===== config.mk =====
export PLATFORM = ihp-sg13g2
export DESIGN_NAME = delay_analog_flat
export DESIGN_NICKNAME = d
export VERILOG_FILES = /design/src/rtl/delay_analog_pkg.sv /design/src/rtl/delay_analog_if.sv /design/src/rtl/delay_analog_align_real.sv /design/src/rtl/delay_analog.sv /design/src/flat_wrapper.sv
export SDC_FILE = /design/constraint.sdc
export NUM_CORES = 1
export LEC_CHECK = 0
export BUFFER_PORTS_ARGS = -buffer_cell sg13g2_buf_2
export CORE_MARGIN = 22
export CORE_UTILIZATION = 23
export DETAILED_ROUTE_END_ITERATION = 10
export GPL_TIMING_DRIVEN = 1
export PLACE_DENSITY = 0.33
export SLEW_MARGIN = 20
export SYNTH_ARGS = -nofsm -noshare
export SYNTH_HDL_FRONTEND = slang
export SYNTH_SLANG_ARGS = --single-unit

===== constraint.sdc =====
create_clock -name clk -period 2.2 [get_ports clk]
set_input_delay 0.11 -clock clk [delete_from_list [all_inputs] [get_ports clk]]
set_output_delay 0.11 -clock clk [all_outputs]
set_load 0.02 [all_outputs]

===== src/rtl/delay_analog_pkg.sv =====
// Shared helpers for the delay_analog real-valued delay line.
// DELAY_ANALOG_SAT_EN selects saturation instead of wrap on format overflow.
package delay_analog_pkg;

  function automatic int clog2(input int n);
    int r;
    int v;
    r = 0;
    v = n - 1;
    while (v > 0) begin
      r++;
      v = v >> 1;
    end
    return r;
  endfunction

  function automatic int ptr_w(input int n);
    return (clog2(n) < 1) ? 1 : clog2(n);
  endfunction

  function automatic longint smax(input int w);
    return (64'sd1 <<< (w - 1)) - 64'sd1;
  endfunction

  function automatic longint smin(input int w);
    return -(64'sd1 <<< (w - 1));
  endfunction

  function automatic longint fit(input longint v, input int w);
`ifdef DELAY_ANALOG_SAT_EN
    if (v > smax(w)) return smax(w);
    if (v < smin(w)) return smin(w);
    return v;
`else
    logic [63:0] hi;
    hi = {64{1'b1}} << w;
    return v[w-1] ? (v | longint'(hi)) : (v & ~longint'(hi));
`endif
  endfunction

  function automatic longint align(
    input longint v,
    input int     d,
    input int     w
  );
    longint s;
    s = (d >= 0) ? (v <<< d) : (v >>> (-d));
    return fit(s, w);
  endfunction

  // Round half away from zero onto the output LSB grid.
  function automatic longint real_code(input real x, input int e);
    real s;
    real y;
    s = 1.0;
    if (e < 0) repeat (-e) s = s * 2.0;
    else repeat (e) s = s / 2.0;
    y = x * s;
    if (y >= 0.0) return longint'($rtoi(y + 0.5));
    return -longint'($rtoi(-y + 0.5));
  endfunction

endpackage


===== src/rtl/delay_analog_if.sv =====
// Sample/tap/output bundle between a producer and delay_analog.
// DELAY_ANALOG_SAT_EN does not change this interface.
interface delay_analog_if
  import delay_analog_pkg::*;
#(
  parameter int width_in  = 16,
  parameter int width_out = 16,
  parameter int depth     = 8
);
  localparam int TW = clog2(depth + 1);

  logic                        cke;
  logic signed [width_in-1:0]  in;
  logic [TW-1:0]               tap;
  logic signed [width_out-1:0] out;
  logic                        out_valid;

  modport master (
    output cke, in, tap,
    input  out, out_valid
  );

  modport slave (
    input  cke, in, tap,
    output out, out_valid
  );
endinterface


===== src/rtl/delay_analog_align_real.sv =====
// Combinational fixed-point format conversion: shift, then fit.
// DELAY_ANALOG_SAT_EN clamps on overflow; otherwise low bits are kept.
module align_real
  import delay_analog_pkg::*;
#(
  parameter int WI = 16,
  parameter int EI = -8,
  parameter int WO = 16,
  parameter int EO = -8
) (
  input  logic signed [WI-1:0] in_i,
  output logic signed [WO-1:0] out_o
);
  localparam int D  = EI - EO;
  localparam int LS = (D > 0) ? D : 0;
  localparam int RS = (D < 0) ? -D : 0;
  localparam int W  = ((WI + LS > WO) ? WI + LS : WO) + 1;

  logic signed [W-1:0] ext;
  logic signed [W-1:0] shf;

  always_comb begin
    ext = W'(in_i);
    shf = (ext <<< LS) >>> RS;
  end

`ifdef DELAY_ANALOG_SAT_EN
  localparam logic signed [W-1:0] MAXV = W'(smax(WO));
  localparam logic signed [W-1:0] MINV = W'(smin(WO));

  always_comb begin
    out_o = WO'(shf);
    if (shf > MAXV) out_o = WO'(MAXV);
    else if (shf < MINV) out_o = WO'(MINV);
  end
`else
  logic unused_hi;

  assign unused_hi = ^shf[W-1:WO];
  assign out_o     = WO'(shf);
`endif
endmodule


===== src/rtl/delay_analog.sv =====
// Fixed-point delay line with runtime tap ahead of an analog memory.
// DELAY_ANALOG_SAT_EN selects saturating format conversion.
module delay_analog
  import delay_analog_pkg::*;
#(
  parameter int  width_in     = 16,
  parameter int  exponent_in  = -8,
  parameter int  width_out    = 16,
  parameter int  exponent_out = -8,
  parameter int  depth        = 8,
  parameter real init         = 0.0
) (
  input logic          clk,
  input logic          rst,
  delay_analog_if.slave bus
);
  localparam int PW = ptr_w(depth);
  localparam int TW = clog2(depth + 1);
  localparam int AW = TW + 1;

  localparam logic signed [width_out-1:0] INIT_CODE =
    width_out'(fit(real_code(init, exponent_out), width_out));

  logic signed [width_out-1:0] ain;
  logic signed [width_out-1:0] mem_q [depth];

  logic [PW-1:0]               wp_q,  wp_d;
  logic [TW-1:0]               cnt_q, cnt_d;
  logic signed [width_out-1:0] out_q, out_d;
  logic                        vld_q, vld_d;
  logic [TW-1:0]               t;
  logic [AW-1:0]               rd_sum;
  logic [PW-1:0]               rd_idx;

  align_real #(
    .WI (width_in),
    .EI (exponent_in),
    .WO (width_out),
    .EO (exponent_out)
  ) u_align (
    .in_i  (bus.in),
    .out_o (ain)
  );

  // Read slot is (wp - t) mod depth without a true modulo.
  always_comb begin
    t      = (bus.tap > TW'(depth)) ? TW'(depth) : bus.tap;
    rd_sum = AW'(wp_q) + AW'(depth) - AW'(t);
    if (rd_sum >= AW'(depth)) rd_sum = rd_sum - AW'(depth);
    rd_idx = PW'(rd_sum);
  end

  always_comb begin
    wp_d  = wp_q;
    cnt_d = cnt_q;
    out_d = out_q;
    vld_d = vld_q;
    if (bus.cke) begin
      wp_d  = (wp_q == PW'(depth - 1)) ? '0 : wp_q + 1'b1;
      cnt_d = (cnt_q == TW'(depth)) ? cnt_q : cnt_q + 1'b1;
      if (t == '0) begin
        out_d = ain;
        vld_d = 1'b1;
      end else if (t <= cnt_q) begin
        out_d = mem_q[rd_idx];
        vld_d = 1'b1;
      end else begin
        out_d = INIT_CODE;
        vld_d = 1'b0;
      end
    end
  end

  // Contents are left unreset; cnt_q keeps stale slots from being read.
  always_ff @(posedge clk) begin
    if (bus.cke) mem_q[wp_q] <= ain;
  end

  always_ff @(posedge clk or posedge rst) begin
    if (rst) begin
      wp_q  <= '0;
      cnt_q <= '0;
      out_q <= INIT_CODE;
      vld_q <= 1'b0;
    end else begin
      wp_q  <= wp_d;
      cnt_q <= cnt_d;
      out_q <= out_d;
      vld_q <= vld_d;
    end
  end

  assign bus.out       = out_q;
  assign bus.out_valid = vld_q;
endmodule


===== src/flat_wrapper.sv =====
// flat-port wrapper written by rule: the top's interface ports become plain ports
module delay_analog_flat import delay_analog_pkg::*;
#(
  parameter int  width_in     = 16,
  parameter int  exponent_in  = -8,
  parameter int  width_out    = 16,
  parameter int  exponent_out = -8,
  parameter int  depth        = 8,
  parameter real init         = 0.0
)
  (clk, rst, bus_cke, bus_in, bus_tap, bus_out, bus_out_valid);
  delay_analog_if #(.width_in(width_in), .width_out(width_out), .depth(depth)) bus_i ();
  input logic clk;
  input logic rst;
  input wire logic [$bits(bus_i.cke)-1:0] bus_cke;
  input wire logic [$bits(bus_i.in)-1:0] bus_in;
  input wire logic [$bits(bus_i.tap)-1:0] bus_tap;
  output wire logic [$bits(bus_i.out)-1:0] bus_out;
  output wire logic [$bits(bus_i.out_valid)-1:0] bus_out_valid;
  assign bus_i.cke = bus_cke;
  assign bus_i.in = bus_in;
  assign bus_i.tap = bus_tap;
  assign bus_out = bus_i.out;
  assign bus_out_valid = bus_i.out_valid;
  delay_analog #(.width_in(width_in), .exponent_in(exponent_in), .width_out(width_out), .exponent_out(exponent_out), .depth(depth), .init(init)) u_core (.clk(clk), .rst(rst), .bus(bus_i));
endmodule

Yosys cells after proc, flatten, opt, wreduce, memory -nomap -nowiden
Memories as Yosys holds them, arrays and structs flattened.
Index checks and enable logic that the tools add are counted.
Operators by class
  add/sub/neg operators: 5
  magnitude comparators: 3
  equal/unequal tests: 2
  mux-type cells: 9
  bitwise logic cells: 1
  reduce and logical (&&, ||, !) cells: 2
Operators with widths (number)
  $mux W16: 2
  $mux W3: 2
  $add A3 B4 Y5 const B: 1
  $ge A5 B4 Y1 const B: 1
  $sub A5 B4 Y5: 1
  $add A4 B1 Y4 const B: 1
  $eq A4 B4 Y1 const B: 1
  $gt A4 B4 Y1 const B: 1
  $le A4 B4 Y1: 1
  $logic_not A4 Y1: 1
  $mux W1: 4
  $mux W4: 1
  $add A3 B1 Y3 const B: 1
  $eq A3 B3 Y1 const B: 1
  $sub A3 B1 Y3 const B: 1
  $reduce_and A2 Y1: 1
  $not A1 Y1: 1
Storage, ports and cells
  flip-flop bits (word level): 24
  RAM bits: 128
  output and inout port bits: 17
  memories: 1
Memories
  u_core.mem_q: depth 8, bits a word 16, read ports 1, clocked after Yosys merged registers in 0, wr ports 1, RTL line delay_analog.sv:25  | logic signed [width_out-1:0] mem_q [depth];

Depth between registers and ports, before layout
Gate-level depths: netlist of the first run.
An unclocked memory read counts as a cell.
  depth after elaboration: 8
  depth in mapped cells: 11
  gate-level depth less buffers: 7

Hierarchy
From an unflattened synthesis of the first run, not the netlist that was laid out.
Second synthesis, totals
  cells, all modules: 672
  area total of the unflattened synthesis: 13569.1 µm²
By module, submodules not included
  delay_analog: times used 1, cells an instance 656, area each 13453.0 µm²
  align_real: times used 1, cells an instance 16, area each 116.1 µm²

Worst setup path after synthesis of the first run
Ideal clock, no wire load.
  path type: reg-to-reg
  start: reg u_core.wp_q[0]
  end: reg u_core.out_q[0] (netlist: u_core.bus.out[0])
  arrival: 1112 ps
  path slack: 964 ps
  cell stages (with the launch flop): 11
  buffers on the path: 3
  cell sequence: dfrbpq_1 -> buf_8 -> nor2b_2 -> a21o_1 -> a21oi_2 -> nor2_1 -> buf_4 -> buf_8 -> mux2_1 -> o21ai_1 -> o21ai_1
On the way
  word-level cells in the longest chain between the ends: 7
  elaborated cells between the ends (all ways): 8
  classes of those cells: add/sub (3); order compare (1); mux (3); memory (1)
RTL lines
  start, declared: RTL line delay_analog.sv:27  | logic [PW-1:0] wp_q, wp_d;
  start signal, assigned: RTL line delay_analog.sv:86  | wp_q <= wp_d;
  $add A3 B4 Y5 (*): RTL line delay_analog.sv:48  | rd_sum = AW'(wp_q) + AW'(depth) - AW'(t);
  $sub A5 B4 Y5 (*): RTL line delay_analog.sv:48
  $ge A5 B4 Y1 or $sub A3 B1 Y3 (tied branches): RTL line delay_analog.sv:49  | if (rd_sum >= AW'(depth)) rd_sum = rd_sum - AW'(depth);
  $mux W3 (*): RTL line delay_analog.sv:49
  $mem_v2 Z8 W16 (*)
  $mux W16 (*): RTL line delay_analog.sv:64  | end else if (t <= cnt_q) begin
  $mux W16 (*): RTL line delay_analog.sv:61  | if (t == '0) begin
  end signal, assigned: RTL line delay_analog.sv:88  | out_q <= out_d;
  end, declared: RTL line delay_analog.sv:29  | logic signed [width_out-1:0] out_q, out_d;
Every way passes the cells marked *; elsewhere a longest branch is shown, timed or not.
A chain may end at the register's enable or synchronous reset.

Final worst setup path of the first run
  start: reg u_core.wp_q[0]
  end: reg u_core.out_q[7] (netlist: u_core.bus.out[7])
The elaborated chain is that of the path after synthesis.

==> flow_summary.ini, run 1 <==
[cts]
clkLatencyLatePin_ns = 0.37
post-cts-setup-buffers = 0
cts.path.max_buffers = 3
cts_tree = built
clock-root-buffer = buf_8
clk_pin_slew_ns = 0.03
cts_sinks = 152
cts_made_buffers = 49
ctsHtreeMaxLevel = 5

[placement]
dp_hpwl_mm = 23.7
gp_congestion = 0.489
post_dp_cell_area_um2 = 14700
io_buffers = 39

[critical_path]
path_cells = nor2b_2 -> a21o_1 -> a21oi_2 -> nor2_1 -> buf_1 -> buf_1 -> mux2_1 -> o21ai_1 -> o21ai_1
cp-start-kind = flip-flop
max_stage_delay_ns = 0.28
cp_max_fo = 7
worst-endpoint-arrival_ns = 2.13
critPathCaptureType = flip-flop
worstSetupPathType = reg -> reg
ff2ff_setup_slack_ns = 0.30
cp_slowest_cell = buf_1
worstPathRequired_ns = 2.43

[drt]
dr.pass1.iters = 4
wl_per_cell_um = 34.7
totalWireLength_mm = 31.5
antenna_left = 0
drc = 0
first_iter_violations = 170
num_vias = 5430
drt-vias-per-instance = 5.97

[yosys]
synth_comb_area_leader = multiplexers
synth-compound-area-share_pct = 8.15
ys_seq_area_share_pct = 55.4
syn-cell-area_um2 = 13500
synth-xor-area-share_pct = 1.08
yosysUniqueCellTypes = 28
ys_warn_count = 1
postSynthAreaPerCell_um2 = 20.5
netlist_instances = 656
synth.mux.area_fraction_pct = 19.6
synth_seq_cells = 152
synth_simple_gate_area_share_pct = 10.3

[floorplanning]
die_h_um = 286
die_area_um2 = 81700
taps = 0
core_area_um2 = 57500
ios = 40
fp-row-count = 63
fp.dieW_um = 286
initial_core_util_pct = 23.4

[global_routing]
grt_max_degree = 17
track_usage_pct = 5.20
grt_pass1_wl_mm = 46.7
grt_pass1_vias = 5932
antenna_found_initial = 0
grt_overflow = 0

[sta]
drv_fanout = 1
drv_slew = 0
final-hold-violation-count = 0
worst_pin_slew_ns = 0.680
slew-limit-headroom_pct = 72.9
fin_crit_sh_pct = 86.4
rsz0062_at_grt = no
fin_worst_skew_ns = 0.00784
timing.fmax_mhz = 526
fin_crit_ns = 1.90
finalSetupTns_ns = 0
holdWs_ns = 0.120
setup_viol_count_final = 0

[finish]
antennaDiodeCount = 0
fill_cells = 3825
drive_gt1_share_pct = 11.1
syn2layout_area_growth_pct = 22.6
stdcell_area_um2 = 16500
layout.nets = 926

[power]
cellPowerDensity_nw_per_um2 = 755
max-vdd-ir-drop_mv = 10.8
leakagePower_nw = 2660

[flow_run]
drv_cap = 0

[outcome]
status = finished with violations
violations = fanout limit

[hold_path]
hp-class = in -> async
[cell usage after synthesis]
master	instances	area share, %
dfrbpq_1	152	55
mux2_1	145	20
nand3_1	113	7.6
o21ai_1	86	5.8
buf_1	35	1.9
buf_2	30	2.0
a22oi_1	20	1.6
nor2_1	11	0.59
xnor2_1	8	0.86
nand2_1	6	0.32
a21oi_1	5	0.34
buf_8	5	0.88
nand2b_1	5	0.34
nor2b_1	5	0.34
buf_4	4	0.43
inv_1	4	0.16
and2_1	3	0.20
nand3b_1	3	0.28
a21o_1	2	0.19
a21oi_2	2	0.22
inv_2	2	0.11
nor3_2	2	0.24
or2_1	2	0.13
xor2_1	2	0.22
nor2b_2	1	0.094
nor3_1	1	0.067
nor4_1	1	0.081
tiehi	1	0.054
[state kept, by name (all words and copies together) (netlist names)]
register,flops
u_core.bus.out,16
u_core.bus.out_valid,1
u_core.mem_q,128
u_core.cnt_q,4
u_core.wp_q,3
[worst max-delay path, delay by kind of cell (launching register included)]
family                 cells  cell delay [ns]
AND/OR/NAND/NOR            2             0.31
AO/OA/AOI/OAI              4             0.59
multiplexers               1             0.18
buffers and inverters      2             0.46
flip-flops                 1             0.21
[path summary, 6_finish.rpt]
check / startpoint / endpoint / cells after the start
max in group asynchronous: rst / u_core.bus.out[8]$_DFFE_PP0P_ / 3
min in group clk: bus_tap[3] / u_core.bus.out_valid$_DFFE_PP0P_ / 4
hold / removal: rst / u_core.cnt_q[2]$_DFFE_PP0P_ / 2
hold reg to reg: u_core.bus.out_valid$_DFFE_PP0P_ / u_core.bus.out_valid$_DFFE_PP0P_ / 2
setup reg to reg: u_core.wp_q[0]$_DFFE_PP0P_ / u_core.bus.out[7]$_DFFE_PP0P_ / 9
setup / recovery: u_core.wp_q[0]$_DFFE_PP0P_ / u_core.bus.out[7]$_DFFE_PP0P_ / 9
[layer usage]
layer | up-vias | GRT usage, % | wire length (µm)
Metal5 | - | 0 | 0
Metal4 | 0 | 0 | 309
Metal3 | 63 | 9.05 | 15100
Metal2 | 2534 | 12.0 | 16100
Metal1 | 2833 | - | -
[cell families (layout without fill, tap and decap cells)]
kind of cell,count (synthesis),after routing
AND/OR/NAND/NOR,153,153
flip-flops,152,152
multiplexers,145,145
AO/OA/AOI/OAI,115,115
buffers and inverters,80,206
XOR/XNOR,10,10
other,1,128
[power by group]
part	internal [W]	switching, W	total, W
logic	0.00153	0.00162	0.00314
registers	0.00561	0.000527	0.00614
clock network	0.00217	0.00100	0.00317
[area by class of cell]
type                       count  area, µm²  area share, %
clock buffer                  49       1500           9.12
timing repair buffer         143       1270           7.72
sequential                   152       7450           45.1
multi-input combinational    423       5260           31.9
inverter                       6       36.3          0.220
clock inverter                 8       43.5          0.264
tie                          128        929           5.63
[placed cells by master, fill, tap and decap left out, types with 5 or more instances in the layout]
cell type | netlist | final
nor2_1 | 11 | 11
dlygate4sd3_1 | 0 | 17
tiehi | 1 | 128
nand3_1 | 113 | 113
o21ai_1 | 86 | 86
xnor2_1 | 8 | 8
nand2_1 | 6 | 6
nand2b_1 | 5 | 5
a21oi_1 | 5 | 5
buf_8 | 5 | 33
dfrbpq_1 | 152 | 152
mux2_1 | 145 | 145
buf_2 | 30 | 45
buf_16 | 0 | 16
inv_1 | 4 | 12
buf_1 | 35 | 81
a22oi_1 | 20 | 20
nor2b_1 | 5 | 5
[stage by stage]
step           power, W  std cells  worst slack (ns)  utilization, %
6_report         0.0125        909             0.300            28.7
5_1_grt          0.0131        909             0.101            28.7
4_1_cts          0.0126        909             0.261            28.7
3_5_place_dp    0.00936        835             0.266            25.5
3_3_place_gp    0.00935        835             0.262            25.5
2_1_floorplan   0.00837        783             0.964               -
[repair_timing]
action / in CTS / in global routing
hold endpoints to repair: 35 / 0
gates resized for setup: 0 / 0
hold buffers: 17 / 0
(Power assumes the default switching activity.)
==> inputs of run 2 (changes only) <==
--- a/config.mk
+++ b/config.mk
@@ -10,7 +10,6 @@
 export CORE_UTILIZATION = 23
 export DETAILED_ROUTE_END_ITERATION = 10
 export GPL_TIMING_DRIVEN = 1
-export PLACE_DENSITY = 0.33
 export SLEW_MARGIN = 20
 export SYNTH_ARGS = -nofsm -noshare
 export SYNTH_HDL_FRONTEND = slang
==> run 2 against run 1 <==
Against the previous run:
- the run still ends with fanout limit unresolved
- cell count grew 0.33%
- routed wire length shrank 13%
- worst hold slack lost 0.065 ns
- global-route usage shrank 0.70 points
- die area is the same
- setup slack gained 0.19 ns
- largest cell class unchanged
==> flow_summary.ini, run 2 (same netlist as run 1, synthesis figures left out) <==
[critical_path]
cp_max_fo = 8
reg2reg_from = u_core.wp_q[2]$_DFFE_PP0P_
r2r_end = u_core.bus.out[9]$_DFFE_PP0P_
crit_family = buffers and inverters
critPathCaptureType = flip-flop
cp-start-kind = flip-flop
crit_top_cell = buf_1
worstRegToRegCells = 10
ff2ff_setup_slack_ns = 0.49
path_cells = inv_2 -> xnor2_1 -> nor3_2 -> buf_1 -> buf_1 -> buf_1 -> o21ai_1 -> nand3_1 -> nand3_1 -> o21ai_1
max_stage_delay_ns = 0.27
cp_slowest_cell = dfrbpq_1
worstPathRequired_ns = 2.44
worst-endpoint-arrival_ns = 1.95
worstSetupPathType = reg -> reg
cp_num_buf_inv = 4

[cts]
clkLatencyLatePin_ns = 0.38
ctsHtreeMaxLevel = 5
clock-root-buffer = buf_8
cts_made_buffers = 49
cts.path.max_buffers = 3
cts-resized-gates = 0
post-cts-setup-buffers = 0
cts_tree = built
clk_pin_slew_ns = 0.03
cts_sinks = 152

[power]
seq_power_share_pct = 49.7
max-vdd-ir-drop_mv = 6.05
swShare_pct = 24.3
power_switching_w = 0.00299
leakagePower_nw = 2670
p_total_w = 0.0123
p_int_w = 0.00931
cellPowerDensity_nw_per_um2 = 745
combPwrFrac_pct = 24.9
clockPowerShare_pct = 25.4

[outcome]
status = finished with violations
violations = fanout limit

[sta]
slew-limit-headroom_pct = 80.9
setup_viol_count_final = 0
timing.fmax_mhz = 584
postLayoutSetupSlackWorst_ns = 0.488
drv_slew = 0
final-hold-violation-count = 0
fin_crit_sh_pct = 77.8
worst_pin_slew_ns = 0.478
fin_worst_skew_ns = 0.0203
rsz0062_at_grt = no
drv_fanout = 1
fin_crit_ns = 1.71
finalSetupTns_ns = 0

[drt]
wl_per_cell_um = 30.2
drc = 0
antenna_left = 0
dr.pass1.iters = 4
num_vias = 5537
drt-vias-per-instance = 6.07
totalWireLength_mm = 27.5
first_iter_violations = 299

[global_routing]
grt_max_degree = 17
grt_overflow = 0
grt_pass1_vias = 5843
track_usage_pct = 4.50
antenna_found_initial = 0
grt_pass1_wl_mm = 41.6

[floorplanning]
die_area_um2 = 81700
fp.dieW_um = 286
taps = 0
ios = 40
initial_core_util_pct = 23.4
die_h_um = 286
core_area_um2 = 57500
fp-row-count = 63

[hold_path]
hp-class = in -> async

[finish]
layout.nets = 929
top_register = u_core.mem_q
drive_gt1_share_pct = 11.0
syn2layout_area_growth_pct = 22.8
largest_reg_flops = 128
layout_common_cells = dfrbpq_1, mux2_1, tiehi
antennaDiodeCount = 0
layout.cells.non_filler = 912
mostFrequentLayoutCell = dfrbpq_1

[placement]
place_ws_ns = 0.511
placed_cells = 838
dp_hpwl_mm = 20.0
io_buffers = 39
gp_congestion = 0.471

[flow_run]
drv_cap = 0
## run 2: cell count changes in the layout (fill, tap and decap cells not counted)
cell   previous run  this run
buf_2            45        44
buf_1            81        85
## run 2: layer usage
| layer | track usage, % | routed length, µm |
|---|---|---|
| Metal5 | 0.0422 | 102 |
| Metal3 | 7.74 | 13100 |
| Metal2 | 10.4 | 13200 |
| Metal4 | 0.112 | 1180 |
## run 2: worst max-delay path by stage
stage | slack (ns) | from | endpoint | cells past startpoint
2_1_floorplan | 0.96 | u_core.wp_q[0]$_DFFE_PP0P_ | u_core.bus.out[0]$_DFFE_PP0P_ | 10
3_3_place_gp | 0.59 | bus_tap[0] | u_core.bus.out[9]$_DFFE_PP0P_ | 11
3_5_place_dp | 0.51 | bus_tap[0] | u_core.bus.out[6]$_DFFE_PP0P_ | 11
4_1_cts | 0.50 | u_core.wp_q[2]$_DFFE_PP0P_ | u_core.bus.out[6]$_DFFE_PP0P_ | 10
5_1_grt | 0.38 | u_core.wp_q[2]$_DFFE_PP0P_ | u_core.bus.out[5]$_DFFE_PP0P_ | 10
6_report | 0.49 | u_core.wp_q[2]$_DFFE_PP0P_ | u_core.bus.out[9]$_DFFE_PP0P_ | 10
## run 2: power groups by stage
stage                     combinational [W]  sequential [W]  clock (W)
final                               0.00306         0.00611    0.00312
after global routing                0.00339         0.00623    0.00328
after CTS                           0.00309         0.00613    0.00315
after detailed placement            0.00303         0.00615          0
after global placement              0.00298         0.00615          0
after floorplan                     0.00237         0.00600          0
## run 2: what timing repair did
item	CTS	global route
hold buffers	17	0
endpoints found under the hold margin	32	0
setup endpoints to repair	0	0
## run 2: final cells by class
class / count / area [µm²]
timing repair buffer: 146 / 1290
clock buffer: 49 / 1500
sequential: 152 / 7450
multi-input combinational: 423 / 5260
fill: 3761 / 41000
clock inverter: 8 / 43.5
inverter: 6 / 36.3
tie: 128 / 929
## run 2: per-stage QoR
stage          cell area, µm²  hold WS [ns]  utilization [%]
6_report                16500        0.0541             28.7
5_1_grt                 16500        0.0581             28.7
4_1_cts                 16500        0.0442             28.7
3_5_place_dp            14700         0.289             25.5
3_3_place_gp            14700         0.288             25.5
2_1_floorplan           14400         0.270                -
## run 2: worst reg2reg max path: stages, from the launching register on
cell and delay (ns):
dfrbpq_1 0.27, inv_2 0.08, xnor2_1 0.13, nor3_2 0.17, buf_1 0.18, buf_1 0.20
buf_1 0.21, o21ai_1 0.11, nand3_1 0.06, nand3_1 0.09, o21ai_1 0.09
==> inputs of run 3 (changes only) <==
==> constraint.sdc (replaced) <==
create_clock -name clk -period 1.42 [get_ports clk]
set_input_delay 0.071 -clock clk [delete_from_list [all_inputs] [get_ports clk]]
set_output_delay 0.071 -clock clk [all_outputs]
set_load 0.02 [all_outputs]
==> run 3 against run 2 <==
Against the previous run:
- the run still ends with fanout limit unresolved
- sequential cell count is the same
- combinational power up 77%
- largest cell class unchanged
- sequential share of layout area shrank 1.8 points
- largest power group unchanged
- critical path type unchanged
- final area is 4.2% higher
- critical path depth is 1 higher
==> flow_summary.ini, run 3 (same netlist as run 1, synthesis figures left out) <==
[finish]
top_register = u_core.mem_q
largest_reg_flops = 128
fin_util_pct = 29.9
fill_cells = 3745
syn2layout_area_growth_pct = 27.9
layout.nets = 962
mostFrequentLayoutCell = dfrbpq_1
multi_input_comb_area_um2 = 5270
seqCellArea_um2 = 7450
drive_gt1_share_pct = 16.9
layout_common_cells = dfrbpq_1, mux2_1, tiehi
antennaDiodeCount = 0

[sta]
worst_pin_slew_ns = 0.377
fin_worst_skew_ns = 0.0160
fin_crit_sh_pct = 97.2
drv_slew = 0
holdWs_ns = 0.108
timing.fmax_mhz = 724
drv_fanout = 1
slew-limit-headroom_pct = 85.0
final-hold-violation-count = 0
fin_crit_ns = 1.38
setup_viol_count_final = 0
postLayoutSetupSlackWorst_ns = 0.0395

[critical_path]
worst-endpoint-arrival_ns = 1.63
cp_max_fo = 6
ff2ff_setup_slack_ns = 0.04
cp-start-kind = flip-flop
worstSetupPathType = reg -> reg
critPathCaptureType = flip-flop
worstPathRequired_ns = 1.67

[cts]
cts_sinks = 152
cts.path.max_buffers = 3
clk_pin_slew_ns = 0.03
clkLatencyLatePin_ns = 0.38
cts_tree = built
clock-root-buffer = buf_8
cts_made_buffers = 49
ctsHtreeMaxLevel = 5

[global_routing]
grt_overflow = 0
grt_pass1_wl_mm = 42.7
antenna_found_initial = 0
track_usage_pct = 4.65
grt_max_degree = 17
grt_pass1_vias = 5903

[floorplanning]
fp-row-count = 63
taps = 0
die_area_um2 = 81700
die_h_um = 286
core_area_um2 = 57500
ios = 40
initial_core_util_pct = 23.4
fp.dieW_um = 286

[drt]
drc = 0
totalWireLength_mm = 28.3
wl_per_cell_um = 30.0
antenna_left = 0
dr.pass1.iters = 4
num_vias = 5463
first_iter_violations = 261
drt-vias-per-instance = 5.78

[placement]
gp_congestion = 0.468
dp_hpwl_mm = 20.7
io_buffers = 39
place_ws_ns = -0.121

[outcome]
violations = fanout limit
status = finished with violations

[hold_path]
hp-class = in -> reg

[power]
p_total_w = 0.0197
cellPowerDensity_nw_per_um2 = 1150
leakagePower_nw = 2640
max-vdd-ir-drop_mv = 11.6

[flow_run]
drv_cap = 0
==> run 3: cell types whose count changed in the layout (fill, tap and decap cells not counted), moves of 2 or more <==
cell      before  now
buf_8         33   53
buf_2         44   71
buf_4          0    9
buf_1         85   62
dfrbpq_2       0    2
dfrbpq_1     152  150
==> run 3: worst max-delay path: stages (launching register included) <==
cell      delay [ns]
dfrbpq_2        0.19
nand2b_1        0.08
a21oi_2         0.11
buf_1           0.09
nor3_2          0.04
buf_1           0.08
nor2_2          0.11
buf_2           0.12
buf_8           0.09
mux2_1          0.16
o21ai_1         0.11
o21ai_1         0.09
==> run 3: final timing paths <==
| kind | startpoint | depth (start not counted) | to |
|---|---|---|---|
| max | u_core.wp_q[1]$_DFFE_PP0P_ | 11 | u_core.bus.out[5]$_DFFE_PP0P_ |
| min | bus_tap[2] | 4 | u_core.bus.out_valid$_DFFE_PP0P_ |
| max reg2reg | u_core.wp_q[1]$_DFFE_PP0P_ | 11 | u_core.bus.out[5]$_DFFE_PP0P_ |
| min reg2reg | u_core.cnt_q[2]$_DFFE_PP0P_ | 1 | u_core.cnt_q[2]$_DFFE_PP0P_ |
| max in group asynchronous | rst | 3 | u_core.cnt_q[0]$_DFFE_PP0P_ |
| min in group asynchronous | rst | 2 | u_core.bus.out[9]$_DFFE_PP0P_ |
==> run 3: power breakdown <==
group | total [W] | switching (W) | internal (W)
clock | 0.00484 | 0.00148 | 0.00336
sequential | 0.00946 | 0.000762 | 0.00870
combinational | 0.00543 | 0.00256 | 0.00287
==> run 3: final cells by class <==
type	instances	share of cell area (%)
clock buffers	49	8.74
tie cells	128	5.40
flip-flops and latches	152	43.3
repair buffers	179	11.5
multi-input cells	423	30.6
inverters	6	0.232
clock inverters	8	0.253
==> run 3: layer usage <==
metal	part of all wire, %	up-vias	track usage [%]	wire length [µm]
Metal1	-	2911	-	-
Metal2	52	2480	11.0	14700
Metal3	47	72	7.89	13200
Metal4	1.4	0	0.0425	407
Metal5	0	-	0	0
==> run 3: stage by stage <==
stage | cells | instance area (µm²) | TNS (ns)
after floorplan | 783 | 14400 | 0
after global placement | 859 | 15100 | -0.886
after detailed placement | 859 | 15100 | -1.00
after CTS | 937 | 17000 | 0
after global routing | 945 | 17200 | -0.00155
final | 945 | 17200 | 0
==> run 3: what timing repair did <==
action                     4_1_cts  5_1_grt
setup endpoints to repair       16       39
gates resized for setup          6       24
hold endpoints to repair        32        0
pin swaps                        2       12
setup buffers                    4        8
hold buffers                    17        0
